[config.mk]
export PLATFORM = asap7
export DESIGN_NAME = seven_segment_scanner_flat
export DESIGN_NICKNAME = d
export VERILOG_FILES = /design/src/rtl/seven_segment_scanner_if.sv /design/src/rtl/seven_segment_scanner.sv /design/src/flat_wrapper.sv
export SDC_FILE = /design/constraint.sdc
export NUM_CORES = 1
export LEC_CHECK = 0
export BUFFER_PORTS_ARGS = -buffer_cell BUFx2_ASAP7_75t_R
export CAP_MARGIN = 20
export CORE_MARGIN = 1
export CORE_UTILIZATION = 60
export CORNER = WC
export CTS_CLUSTER_DIAMETER = 30
export DETAILED_ROUTE_END_ITERATION = 7
export PLACE_DENSITY = 0.93
export SYNTH_ARGS = -nofsm -noshare
export SYNTH_HDL_FRONTEND = slang
export SYNTH_SLANG_ARGS = --single-unit
export TNS_END_PERCENT = 5
[constraint.sdc]
# times in ps, capacitances in fF
create_clock -name clk -period 780 [get_ports clk]
set_clock_uncertainty 5 [all_clocks]
set_input_delay 0 -clock clk [delete_from_list [all_inputs] [get_ports clk]]
set_output_delay 0 -clock clk [all_outputs]
set_load 3 [all_outputs]
[src/rtl/seven_segment_scanner_if.sv]
// Display-side bundle for seven_segment_scanner: capture inputs plus registered pin outputs.
interface seven_segment_scanner_if #(
  parameter int DIGITS = 4
);
  logic                  load;
  logic [4*DIGITS-1:0]   value;
  logic [DIGITS-1:0]     dp_in;
  logic                  blank;
  logic [6:0]            seg;
  logic                  dp_n;
  logic [DIGITS-1:0]     an;
  logic                  frame_done;

  modport master (
    output load, value, dp_in, blank,
    input  seg, dp_n, an, frame_done
  );

  modport slave (
    input  load, value, dp_in, blank,
    output seg, dp_n, an, frame_done
  );
endinterface

[src/rtl/seven_segment_scanner.sv]
// Time-multiplexed common-anode seven-segment driver with frame-coherent display register.
// Optional leading-zero blanking is enabled by defining SEVENSEG_LZB_EN.
module seven_segment_scanner #(
  parameter int DIGITS      = 4,
  parameter int REFRESH_DIV = 50000
) (
  input  logic clk,
  input  logic rst,
  seven_segment_scanner_if.slave bus
);
  localparam int IDX_W = (DIGITS > 1) ? $clog2(DIGITS) : 1;
  localparam int CNT_W = $clog2(REFRESH_DIV);
  localparam logic [CNT_W-1:0] CNT_LAST = CNT_W'(REFRESH_DIV - 1);
  localparam logic [IDX_W-1:0] IDX_LAST = IDX_W'(DIGITS - 1);

  function automatic logic [6:0] hex_to_seg(input logic [3:0] nib);
    logic [6:0] s;
    case (nib)
      4'h0: s = 7'b1000000;
      4'h1: s = 7'b1111001;
      4'h2: s = 7'b0100100;
      4'h3: s = 7'b0110000;
      4'h4: s = 7'b0011001;
      4'h5: s = 7'b0010010;
      4'h6: s = 7'b0000010;
      4'h7: s = 7'b1111000;
      4'h8: s = 7'b0000000;
      4'h9: s = 7'b0010000;
      4'hA: s = 7'b0001000;
      4'hB: s = 7'b0000011;
      4'hC: s = 7'b1000110;
      4'hD: s = 7'b0100001;
      4'hE: s = 7'b0000110;
      default: s = 7'b0001110;
    endcase
    return s;
  endfunction

  logic [CNT_W-1:0]    cnt_p0;
  logic [IDX_W-1:0]    idx_p0;
  logic [4*DIGITS-1:0] pend_val_p0;
  logic [DIGITS-1:0]   pend_dp_p0;
  logic [4*DIGITS-1:0] disp_val_p0;
  logic [DIGITS-1:0]   disp_dp_p0;

  logic tc;
  logic wrap;

  assign tc   = (cnt_p0 == CNT_LAST);
  assign wrap = tc && (idx_p0 == IDX_LAST);

  // Stage p0: scan position and two-stage (pending -> display) data storage
  always_ff @(posedge clk) begin
    if (rst) begin
      cnt_p0      <= '0;
      idx_p0      <= '0;
      pend_val_p0 <= '0;
      pend_dp_p0  <= '0;
      disp_val_p0 <= '0;
      disp_dp_p0  <= '0;
    end else begin
      if (tc) begin
        cnt_p0 <= '0;
        idx_p0 <= wrap ? '0 : idx_p0 + IDX_W'(1);
      end else begin
        cnt_p0 <= cnt_p0 + CNT_W'(1);
      end
      if (bus.load) begin
        pend_val_p0 <= bus.value;
        pend_dp_p0  <= bus.dp_in;
      end
      // A load landing on the wrap edge bypasses pending so it joins the new frame.
      if (wrap) begin
        disp_val_p0 <= bus.load ? bus.value : pend_val_p0;
        disp_dp_p0  <= bus.load ? bus.dp_in : pend_dp_p0;
      end
    end
  end

  logic [3:0]        sel_nib;
  logic              sel_dp;
  logic [DIGITS-1:0] sel_an;
  logic              suppress;
`ifdef SEVENSEG_LZB_EN
  logic              zero_run;
`endif

  always_comb begin
    sel_nib  = 4'h0;
    sel_dp   = 1'b0;
    sel_an   = '1;
    suppress = 1'b0;
    for (int i = 0; i < DIGITS; i++) begin
      if (idx_p0 == IDX_W'(i)) begin
        sel_nib   = disp_val_p0[4*i +: 4];
        sel_dp    = disp_dp_p0[i];
        sel_an[i] = 1'b0;
      end
    end
`ifdef SEVENSEG_LZB_EN
    // Walk down from the top digit; a digit is dark only while everything above it is zero too.
    zero_run = 1'b1;
    for (int i = DIGITS - 1; i > 0; i--) begin
      zero_run = zero_run && (disp_val_p0[4*i +: 4] == 4'h0) && !disp_dp_p0[i];
      if (idx_p0 == IDX_W'(i)) begin
        suppress = zero_run;
      end
    end
`endif
  end

  logic [DIGITS-1:0] an_p1;
  logic [6:0]        seg_p1;
  logic              dpn_p1;
  logic              fd_p1;

  // Stage p1: registered pin drivers
  always_ff @(posedge clk) begin
    if (rst) begin
      an_p1  <= '1;
      seg_p1 <= 7'h7F;
      dpn_p1 <= 1'b1;
      fd_p1  <= 1'b0;
    end else begin
      fd_p1 <= wrap;
      if (bus.blank || suppress) begin
        an_p1  <= '1;
        seg_p1 <= 7'h7F;
        dpn_p1 <= 1'b1;
      end else begin
        an_p1  <= sel_an;
        seg_p1 <= hex_to_seg(sel_nib);
        dpn_p1 <= ~sel_dp;
      end
    end
  end

  assign bus.an         = an_p1;
  assign bus.seg        = seg_p1;
  assign bus.dp_n       = dpn_p1;
  assign bus.frame_done = fd_p1;
endmodule

[src/flat_wrapper.sv]
// flat-port wrapper written by rule: the top's interface ports become plain ports
module seven_segment_scanner_flat 
#(
  parameter int DIGITS      = 4,
  parameter int REFRESH_DIV = 50000
)
  (clk, rst, bus_load, bus_value, bus_dp_in, bus_blank, bus_seg, bus_dp_n, bus_an, bus_frame_done);
  seven_segment_scanner_if #(.DIGITS(DIGITS)) bus_i ();
  input  logic clk;
  input  logic rst;
  input wire logic [$bits(bus_i.load)-1:0] bus_load;
  input wire logic [$bits(bus_i.value)-1:0] bus_value;
  input wire logic [$bits(bus_i.dp_in)-1:0] bus_dp_in;
  input wire logic [$bits(bus_i.blank)-1:0] bus_blank;
  output wire logic [$bits(bus_i.seg)-1:0] bus_seg;
  output wire logic [$bits(bus_i.dp_n)-1:0] bus_dp_n;
  output wire logic [$bits(bus_i.an)-1:0] bus_an;
  output wire logic [$bits(bus_i.frame_done)-1:0] bus_frame_done;
  assign bus_i.load = bus_load;
  assign bus_i.value = bus_value;
  assign bus_i.dp_in = bus_dp_in;
  assign bus_i.blank = bus_blank;
  assign bus_seg = bus_i.seg;
  assign bus_dp_n = bus_i.dp_n;
  assign bus_an = bus_i.an;
  assign bus_frame_done = bus_i.frame_done;
  seven_segment_scanner #(.DIGITS(DIGITS), .REFRESH_DIV(REFRESH_DIV)) u_core (.clk(clk), .rst(rst), .bus(bus_i));
endmodule
[asap7_excerpts/config.mk]
# Some lines of asap7/config.mk
# A value set with ?= is a default, which the design's own settings replace.
export DONT_USE_CELLS          = *x1p*_ASAP7* *xp*_ASAP7*
export DONT_USE_CELLS          += SDF* ICG*
export MIN_ROUTING_LAYER       ?= M2
export MIN_CLK_ROUTING_LAYER   ?= M4
export MAX_ROUTING_LAYER       ?= M7
[asap7_excerpts/tech.lef]
# Some lines of asap7/lef/asap7_tech_1x_201209.lef
LAYER M2
  TYPE ROUTING ;
  DIRECTION HORIZONTAL ;
  WIDTH 0.018 ;
  PITCH 0.045 0.036 ;
END M2
LAYER M3
  TYPE ROUTING ;
  DIRECTION VERTICAL ;
  PITCH 0.036 ;
  WIDTH 0.018 ;
END M3
LAYER M4
  TYPE ROUTING ;
  DIRECTION HORIZONTAL ;
  PITCH 0.048 ;
  WIDTH 0.024 ;
END M4
LAYER M5
  TYPE ROUTING ;
  DIRECTION VERTICAL ;
  PITCH 0.048 ;
  WIDTH 0.024 ;
END M5
LAYER M6
  TYPE ROUTING ;
  DIRECTION HORIZONTAL ;
  PITCH 0.064 ;
  WIDTH 0.032 ;
END M6
LAYER M7
  TYPE ROUTING ;
  DIRECTION VERTICAL ;
  PITCH 0.064 ;
  WIDTH 0.032 ;
  TYPE ROUTING ;
  DIRECTION VERTICAL ;
END M7
# Some lines of asap7/lef/asap7sc7p5t_28_R_1x_220121a.lef
SITE asap7sc7p5t
  CLASS CORE ;
  SIZE 0.054 BY 0.270 ;
END asap7sc7p5t
[asap7_excerpts/setRC.tcl]
# Some lines of asap7/setRC.tcl
# kohm/um and fF/um, for estimates until the routed wires are extracted.
set_layer_rc -layer M2 -resistance 4.62311E-02 -capacitance 1.84542E-01
set_layer_rc -layer M3 -resistance 3.63251E-02 -capacitance 1.53955E-01
set_layer_rc -layer M4 -resistance 2.03083E-02 -capacitance 1.89434E-01
set_layer_rc -layer M5 -resistance 1.93005E-02 -capacitance 1.71593E-01
set_layer_rc -layer M6 -resistance 1.18619E-02 -capacitance 1.76146E-01
set_layer_rc -layer M7 -resistance 1.25311E-02 -capacitance 1.47030E-01
set_wire_rc -signal -resistance 3.23151E-02 -capacitance 1.73323E-01
set_wire_rc -clock -resistance 5.13971E-02 -capacitance 1.44549E-01
[asap7_excerpts/cells.lib]
/* An excerpt, not the whole library; the values are those that the flow read. Cells: for some kinds
   of gate, the type with the most total area after synthesis. Some cells of the worst setup path
   after synthesis are included. Some of that path's arcs have their delay table, with only the
   index points near the path's slews and loads. Of an arc's conditions, only those that set its
   delay on the path are kept. Units and nominal conditions, the same in each file, are given once.
   Everything else is left out. */
/* asap7/lib/NLDM/asap7sc7p5t_AO_RVT_SS_nldm_211120.lib.gz */
library (asap7sc7p5t_AO_RVT_SS_nldm_211120) {
  delay_model : table_lookup;
  capacitive_load_unit (1,ff);
  leakage_power_unit : "1pW";
  time_unit : "1ps";
  voltage_unit : "1V";
  nom_temperature : 100;
  nom_voltage : 0.63;
  operating_conditions (PVT_0P63V_100C) {
    process : 1;
    temperature : 100;
    voltage : 0.63;
  }
  cell (AOI21x1_ASAP7_75t_R) {
    area : 0.11664;
    leakage_power () {
      value : 1808.77;
    }
    pin (Y) {
      direction : output;
      function : "(!A1 * !B) + (!A2 * !B)";
    }
    pin (A1) {
      direction : input;
      capacitance : 1.02945;
    }
    pin (A2) {
      direction : input;
      capacitance : 0.885352;
    }
    pin (B) {
      direction : input;
      capacitance : 1.06635;
    }
  }
}
/* asap7/lib/NLDM/asap7sc7p5t_SEQ_RVT_SS_nldm_220123.lib */
library (asap7sc7p5t_SEQ_RVT_SS_nldm_220123) {
  lu_table_template (delay_template_7x7) {
    variable_1 : input_net_transition;
    variable_2 : total_output_net_capacitance;
  }
  cell (DFFHQNx1_ASAP7_75t_R) {
    area : 0.2916;
    leakage_power () {
      value : 3148.24;
    }
    pin (QN) {
      direction : output;
      function : "IQN";
      timing () {
        related_pin : "CLK";
        timing_sense : non_unate;
        timing_type : rising_edge;
        cell_fall (delay_template_7x7) {
          index_1 ("5, 10");
          index_2 ("2.88, 5.76, 11.52");
          values ( \
            "90.3294, 109.369, 140.568", \
            "92.1511, 111.196, 142.39" \
          );
        }
      }
    }
    pin (CLK) {
      direction : input;
      capacitance : 0.446638;
    }
    pin (D) {
      direction : input;
      capacitance : 0.524726;
    }
    ff (IQN,IQNN) {
      clocked_on : "CLK";
      next_state : "!D";
    }
  }
}
/* asap7/lib/NLDM/asap7sc7p5t_SIMPLE_RVT_SS_nldm_211120.lib.gz */
library (asap7sc7p5t_SIMPLE_RVT_SS_nldm_211120) {
  lu_table_template (delay_template_7x7_x1) {
    variable_1 : input_net_transition;
    variable_2 : total_output_net_capacitance;
  }
  cell (AND2x4_ASAP7_75t_R) {
    area : 0.1458;
    pin (Y) {
      direction : output;
      function : "(A * B)";
      timing () {
        related_pin : "B";
        timing_sense : positive_unate;
        timing_type : combinational;
        cell_rise (delay_template_7x7_x1) {
          index_1 ("5, 10, 20");
          index_2 ("2.88, 5.76");
          values ( \
            "26.8267, 32.4582", \
            "28.371, 33.9928", \
            "31.7077, 37.3114" \
          );
        }
      }
    }
    pin (A) {
      direction : input;
      capacitance : 0.952813;
    }
    pin (B) {
      direction : input;
      capacitance : 0.914873;
    }
  }
  cell (NAND2x1_ASAP7_75t_R) {
    area : 0.08748;
    leakage_power () {
      value : 1019.9;
    }
    pin (Y) {
      direction : output;
      function : "(!A) + (!B)";
    }
    pin (A) {
      direction : input;
      capacitance : 0.924899;
    }
    pin (B) {
      direction : input;
      capacitance : 0.924444;
    }
  }
  cell (OR3x1_ASAP7_75t_R) {
    area : 0.08748;
    pin (Y) {
      direction : output;
      function : "(A) + (B) + (C)";
      timing () {
        related_pin : "B";
        timing_sense : positive_unate;
        timing_type : combinational;
        cell_fall (delay_template_7x7_x1) {
          index_1 ("20, 40, 80");
          index_2 ("2.88, 5.76");
          values ( \
            "60.1678, 75.676", \
            "64.4964, 80.0209", \
            "72.5394, 88.192" \
          );
        }
      }
    }
    pin (A) {
      direction : input;
      capacitance : 0.549179;
    }
    pin (B) {
      direction : input;
      capacitance : 0.510903;
    }
    pin (C) {
      direction : input;
      capacitance : 0.511424;
    }
  }
  cell (OR5x1_ASAP7_75t_R) {
    area : 0.11664;
    pin (Y) {
      direction : output;
      function : "(A) + (B) + (C) + (D) + (E)";
      timing () {
        related_pin : "E";
        timing_sense : positive_unate;
        timing_type : combinational;
        cell_fall (delay_template_7x7_x1) {
          index_1 ("40, 80");
          index_2 ("0.72, 1.44");
          values ( \
            "76.7967, 83.8743", \
            "81.9727, 89.0235" \
          );
        }
      }
    }
    pin (A) {
      direction : input;
      capacitance : 0.483058;
    }
    pin (B) {
      direction : input;
      capacitance : 0.434739;
    }
    pin (C) {
      direction : input;
      capacitance : 0.433194;
    }
    pin (D) {
      direction : input;
      capacitance : 0.434474;
    }
    pin (E) {
      direction : input;
      capacitance : 0.47167;
    }
  }
  cell (OR5x2_ASAP7_75t_R) {
    area : 0.13122;
    pin (Y) {
      direction : output;
      function : "(A) + (B) + (C) + (D) + (E)";
      timing () {
        related_pin : "A";
        timing_sense : positive_unate;
        timing_type : combinational;
        cell_fall (delay_template_7x7_x1) {
          index_1 ("40, 80, 160");
          index_2 ("2.88, 5.76");
          values ( \
            "89.154, 101.778", \
            "98.7626, 111.295", \
            "116.708, 129.499" \
          );
        }
      }
    }
    pin (A) {
      direction : input;
      capacitance : 0.482378;
    }
    pin (B) {
      direction : input;
      capacitance : 0.432073;
    }
    pin (C) {
      direction : input;
      capacitance : 0.430421;
    }
    pin (D) {
      direction : input;
      capacitance : 0.432765;
    }
    pin (E) {
      direction : input;
      capacitance : 0.470521;
    }
  }
  cell (XOR2x2_ASAP7_75t_R) {
    area : 0.16038;
    pin (Y) {
      direction : output;
      function : "(A * !B) + (!A * B)";
      timing () {
        related_pin : "B";
        timing_sense : negative_unate;
        timing_type : combinational;
        when : "A";
        cell_rise (delay_template_7x7_x1) {
          index_1 ("20, 40");
          index_2 ("1.44, 2.88");
          values ( \
            "53.2917, 59.2748", \
            "59.9333, 65.8999" \
          );
        }
      }
    }
    pin (A) {
      direction : input;
      capacitance : 0.847255;
    }
    pin (B) {
      direction : input;
      capacitance : 0.901156;
    }
  }
}
---- Use of the excerpt's cells after synthesis ----
cells by type
  library cell                   count  total area (µm²)
  DFFHQNx1                       71     20.704
  AOI21x1                        40     4.666
  NAND2x1                        38     3.324
  OR3x1                          10     0.875
  OR5x1                          3      0.350
  XOR2x2                         2      0.321
  AND2x4                         1      0.146
  OR5x2                          1      0.131
  types not in the excerpt (25)  172    18.560
  total                          338    49.076

---- Cell delays on the worst setup path before layout ----
No wires, ideal clock.
start of the path
  kind .................................... register to register
  launch clock arrival .................... 0.0 ps
arcs
  library cell  arc      edges       input slew (ps)  fanout  load (fF)  arc delay (ps)  arrival at the output (ps)
  DFFHQNx1      CLK->QN  rise->fall  0.0              6       3.99       95.8            95.8
  OR5x2         A->Y     fall->fall  65.2             6       3.46       97.7            193.6
  OR3x1         B->Y     fall->fall  44.5             6       3.42       68.3            261.9
  OR5x1         E->Y     fall->fall  45.7             2       1.39       84.1            346.0
  XOR2x2        B->Y     fall->rise  34.1             1       0.91       55.8            401.8
  AND2x4        B->Y     rise->rise  16.5             1       0.52       26.0            427.8
at the end point
  data arrival time ....................... 427.8 ps
  data required time ...................... 747.5 ps
  setup slack ............................. 319.7 ps

==> flow_metrics.py <==
metrics = {
    "run_status": {
        "outcome": "complete, no violations",
    },
    "setup_path": {
        "slowest_stage": "DFFHQNx1",
        "r2r_slack_ps": 240,
        "cp_data_arrival_time_ps": 609,
        "critPathBufInv": 2,
        "crit_path_end_kind": "flop",
        "cp_max_fo": 41,
        "crit_type": "flop to flop",
        "max_stage_delay_ps": 117,
        "required_ps": 849,
        "path_cells": "OR4x2 > OR4x1 > OR5x1 > BUFx3 > NOR2x1 > BUFx2",
        "start_kind": "flop",
        "crit_family": "simple AND/OR/NAND/NOR gates",
    },
    "power_and_ir_drop": {
        "p_leak_nw": 687,
        "p_per_area_nw_per_um2": 2900,
        "total_power_w": 0.000162,
        "peakVddDrop_v": 0.00182,
    },
    "route": {
        "dr.pass1.iters": 4,
        "wl_per_cell_um": 1.63,
        "dr_total_vias": 3150,
        "antenna_left": 0,
        "drt-initial-drc-count": 73,
        "m2Wirelength_um": 304,
        "drc": 0,
        "vias_per_cell": 6.52,
        "wl_m3_um": 409,
        "route.m4.wl_um": 56,
        "routed_wl_um": 789,
    },
    "cts": {
        "htreeDepth": 3,
        "cts_tree": "done",
        "cts_made_buffers": 9,
        "cts_setup_buffers": 0,
        "cts_sinks": 71,
        "path_clk_slew_ps": 49,
        "cts.root.buffer_cell": "BUFx2",
        "clk-insertion-delay-late_ps": 95,
        "cts_buffer_depth": 2,
    },
    "yosys": {
        "syn_inst": 338,
        "ys.flop_type": "DFFHQNx1",
        "async_reset_ff_share_pct": 0,
        "seq_area_frac_synth_pct": 42.2,
        "ys.warnings.count": 1,
        "synth.avg_cell_area_um2": 0.145,
        "syn_nets": 362,
        "synth_cell_types": 33,
        "netlist_area_um2": 49.1,
        "synth_top_area_share_pct": 42.2,
        "synthTopCellsByArea": "DFFHQNx1, AOI21x1, NAND2x1, OA211x2, AO211x2",
        "synth-seq-cells": 71,
        "synth_top_area_cell": "DFFHQNx1",
    },
    "sta": {
        "relSlewSlack_pct": 22.6,
        "layout_setup_ws_ps": 240,
        "rsz0062_at_grt": "false",
        "worst_pin_slew_ps": 248,
        "setup_viol": 0,
        "finalMaxSlewViolations": 0,
        "fmax_mhz": 1850,
        "hold_viol_final": 0,
        "min_period_ps": 540,
        "post-route-period-util_pct": 69.2,
        "tns_ps": 0,
    },
    "finish": {
        "drive_gt1_share_pct": 45.3,
        "area_growth_pct": 13.8,
        "num_antenna_cells": 0,
        "num-fill-cells": 328,
        "finalNetCount": 437,
    },
    "floorplanning": {
        "core_area_um2": 79.9,
        "die_width_um": 11.0,
        "rows": 33,
        "initial_utilization_pct": 61.4,
        "die-area_um2": 122,
        "io_pins": 37,
        "die_h_um": 11.0,
    },
    "grt": {
        "overflow": 0,
        "track_usage_pct": 8.36,
        "grt_max_degree": 42,
        "grt_pass1_vias": 3035,
        "grt_pass1_wl_um": 1350,
    },
    "place": {
        "gp_congestion": 0.548,
        "place_hpwl_um": 505,
        "dp_slack_ps": 272,
        "portBuffers": 36,
    },
    "flow_run": {
        "max_cap_violations": 0,
    },
    "hold_path": {
        "hold_path.class": "primary input to flop",
    },
}
-- cell usage in the layout (no fill, tap or decap), types with 10 or more instances in the layout --
cell type,count
INVx1,21
NAND2x1,38
AND3x1,18
AO211x2,10
BUFx2,113
DFFHQNx1,71
AOI21x1,40
AND2x2,13
OR3x1,10
OA211x2,24
-- worst paths after layout --
check,start,to,cells after the start
hold / removal,bus_blank,u_core.bus.seg[0],4
hold reg to reg,u_core.disp_val_p0[9],u_core.disp_val_p0[9],1
setup / recovery,u_core.cnt_p0[0],u_core.bus.frame_done,6
setup reg to reg,u_core.cnt_p0[0],u_core.bus.frame_done,6
-- cell type report --
class / instances / area, µm² / area share [%]
multi-input cells: 203 / 22.9 / 40.9
flip-flops and latches: 71 / 20.7 / 37.1
repair buffers: 104 / 7.60 / 13.6
well taps: 66 / 1.92 / 3.44
clock buffers: 14 / 1.60 / 2.87
inverters: 24 / 1.09 / 1.96
clock inverters: 1 / 0.0729 / 0.130
-- kinds of logic after synthesis --
logic type / share of synthesized area [%]
buffers and inverters: 11.2
adder cells (fa/ha/maj): 0.267
AO/OA/AOI/OAI: 25.3
flip-flops: 42.2
AND/OR/NAND/NOR: 19.4
XOR/XNOR: 1.63
-- flip-flops by register name, summed over array words and instances (netlist names) --
name	cells
u_core.bus.dp_n	1
u_core.pend_val_p0	16
u_core.disp_dp_p0	4
u_core.bus.frame_done	1
u_core.pend_dp_p0	4
u_core.bus.an	4
u_core.disp_val_p0	16
u_core.bus.seg	7
u_core.cnt_p0	16
u_core.idx_p0	2
-- metrics by stage --
stage	util [%]	hold WS, ps	std cells	instance area [µm²]
after CTS	70.0	10.2	483	55.9
after detailed placement	61.8	28.7	402	49.4
after floorplan	-	-9.93	338	49.1
after global routing	70.0	8.63	483	55.9
after global placement	61.8	29.2	402	49.4
final	70.0	12.6	483	55.9
-- tightest hold or removal path, cell delays in order --
cell and delay [ps]:
BUFx2 23, BUFx2 27, OR2x2 50, AO211x2 35
-- timing repair --
action	CTS	global route
gates resized for setup	0	0
hold buffers	66	0
hold endpoints to repair	55	0
-- per-layer routing --
metal,vias up,part of all wire [%],global-route usage [%]
M7,-,0,0
M6,0,0,0
M2,1685,39,17.4
M5,0,2.4,2.25
M3,133,52,17.9
M1,1313,-,-
M4,19,7.1,3.02
-- cells in the mapped netlist, types with 2 or more instances --
| master | n |
|---|---|
| BUFx6f | 3 |
| OR5x1 | 3 |
| OR4x1 | 6 |
| INVx1 | 23 |
| BUFx5 | 20 |
| XNOR2x2 | 3 |
| DFFHQNx1 | 71 |
| OA21x2 | 3 |
| NAND2x1 | 38 |
| BUFx2 | 12 |
| AND2x2 | 13 |
| XOR2x2 | 2 |
| BUFx3 | 3 |
| AOI21x1 | 40 |
| OA211x2 | 24 |
| AND3x1 | 18 |
| OR4x2 | 2 |
| BUFx12f | 2 |
| AOI211x1 | 6 |
| OR3x1 | 10 |
| AND4x1 | 5 |
| AOI22x1 | 2 |
| AO211x2 | 10 |
| AO221x1 | 3 |
| AO21x1 | 3 |
| OR2x2 | 6 |
-- power by group --
part / switching [W] / internal [W] / total, W
clock network: 0.0000284 / 0.0000283 / 0.0000567
logic: 0.00000759 / 0.00000924 / 0.0000173
registers: 0.00000130 / 0.0000864 / 0.0000879
total: 0.0000373 / 0.000124 / 0.000162
Power figures use the tool's default switching activity.
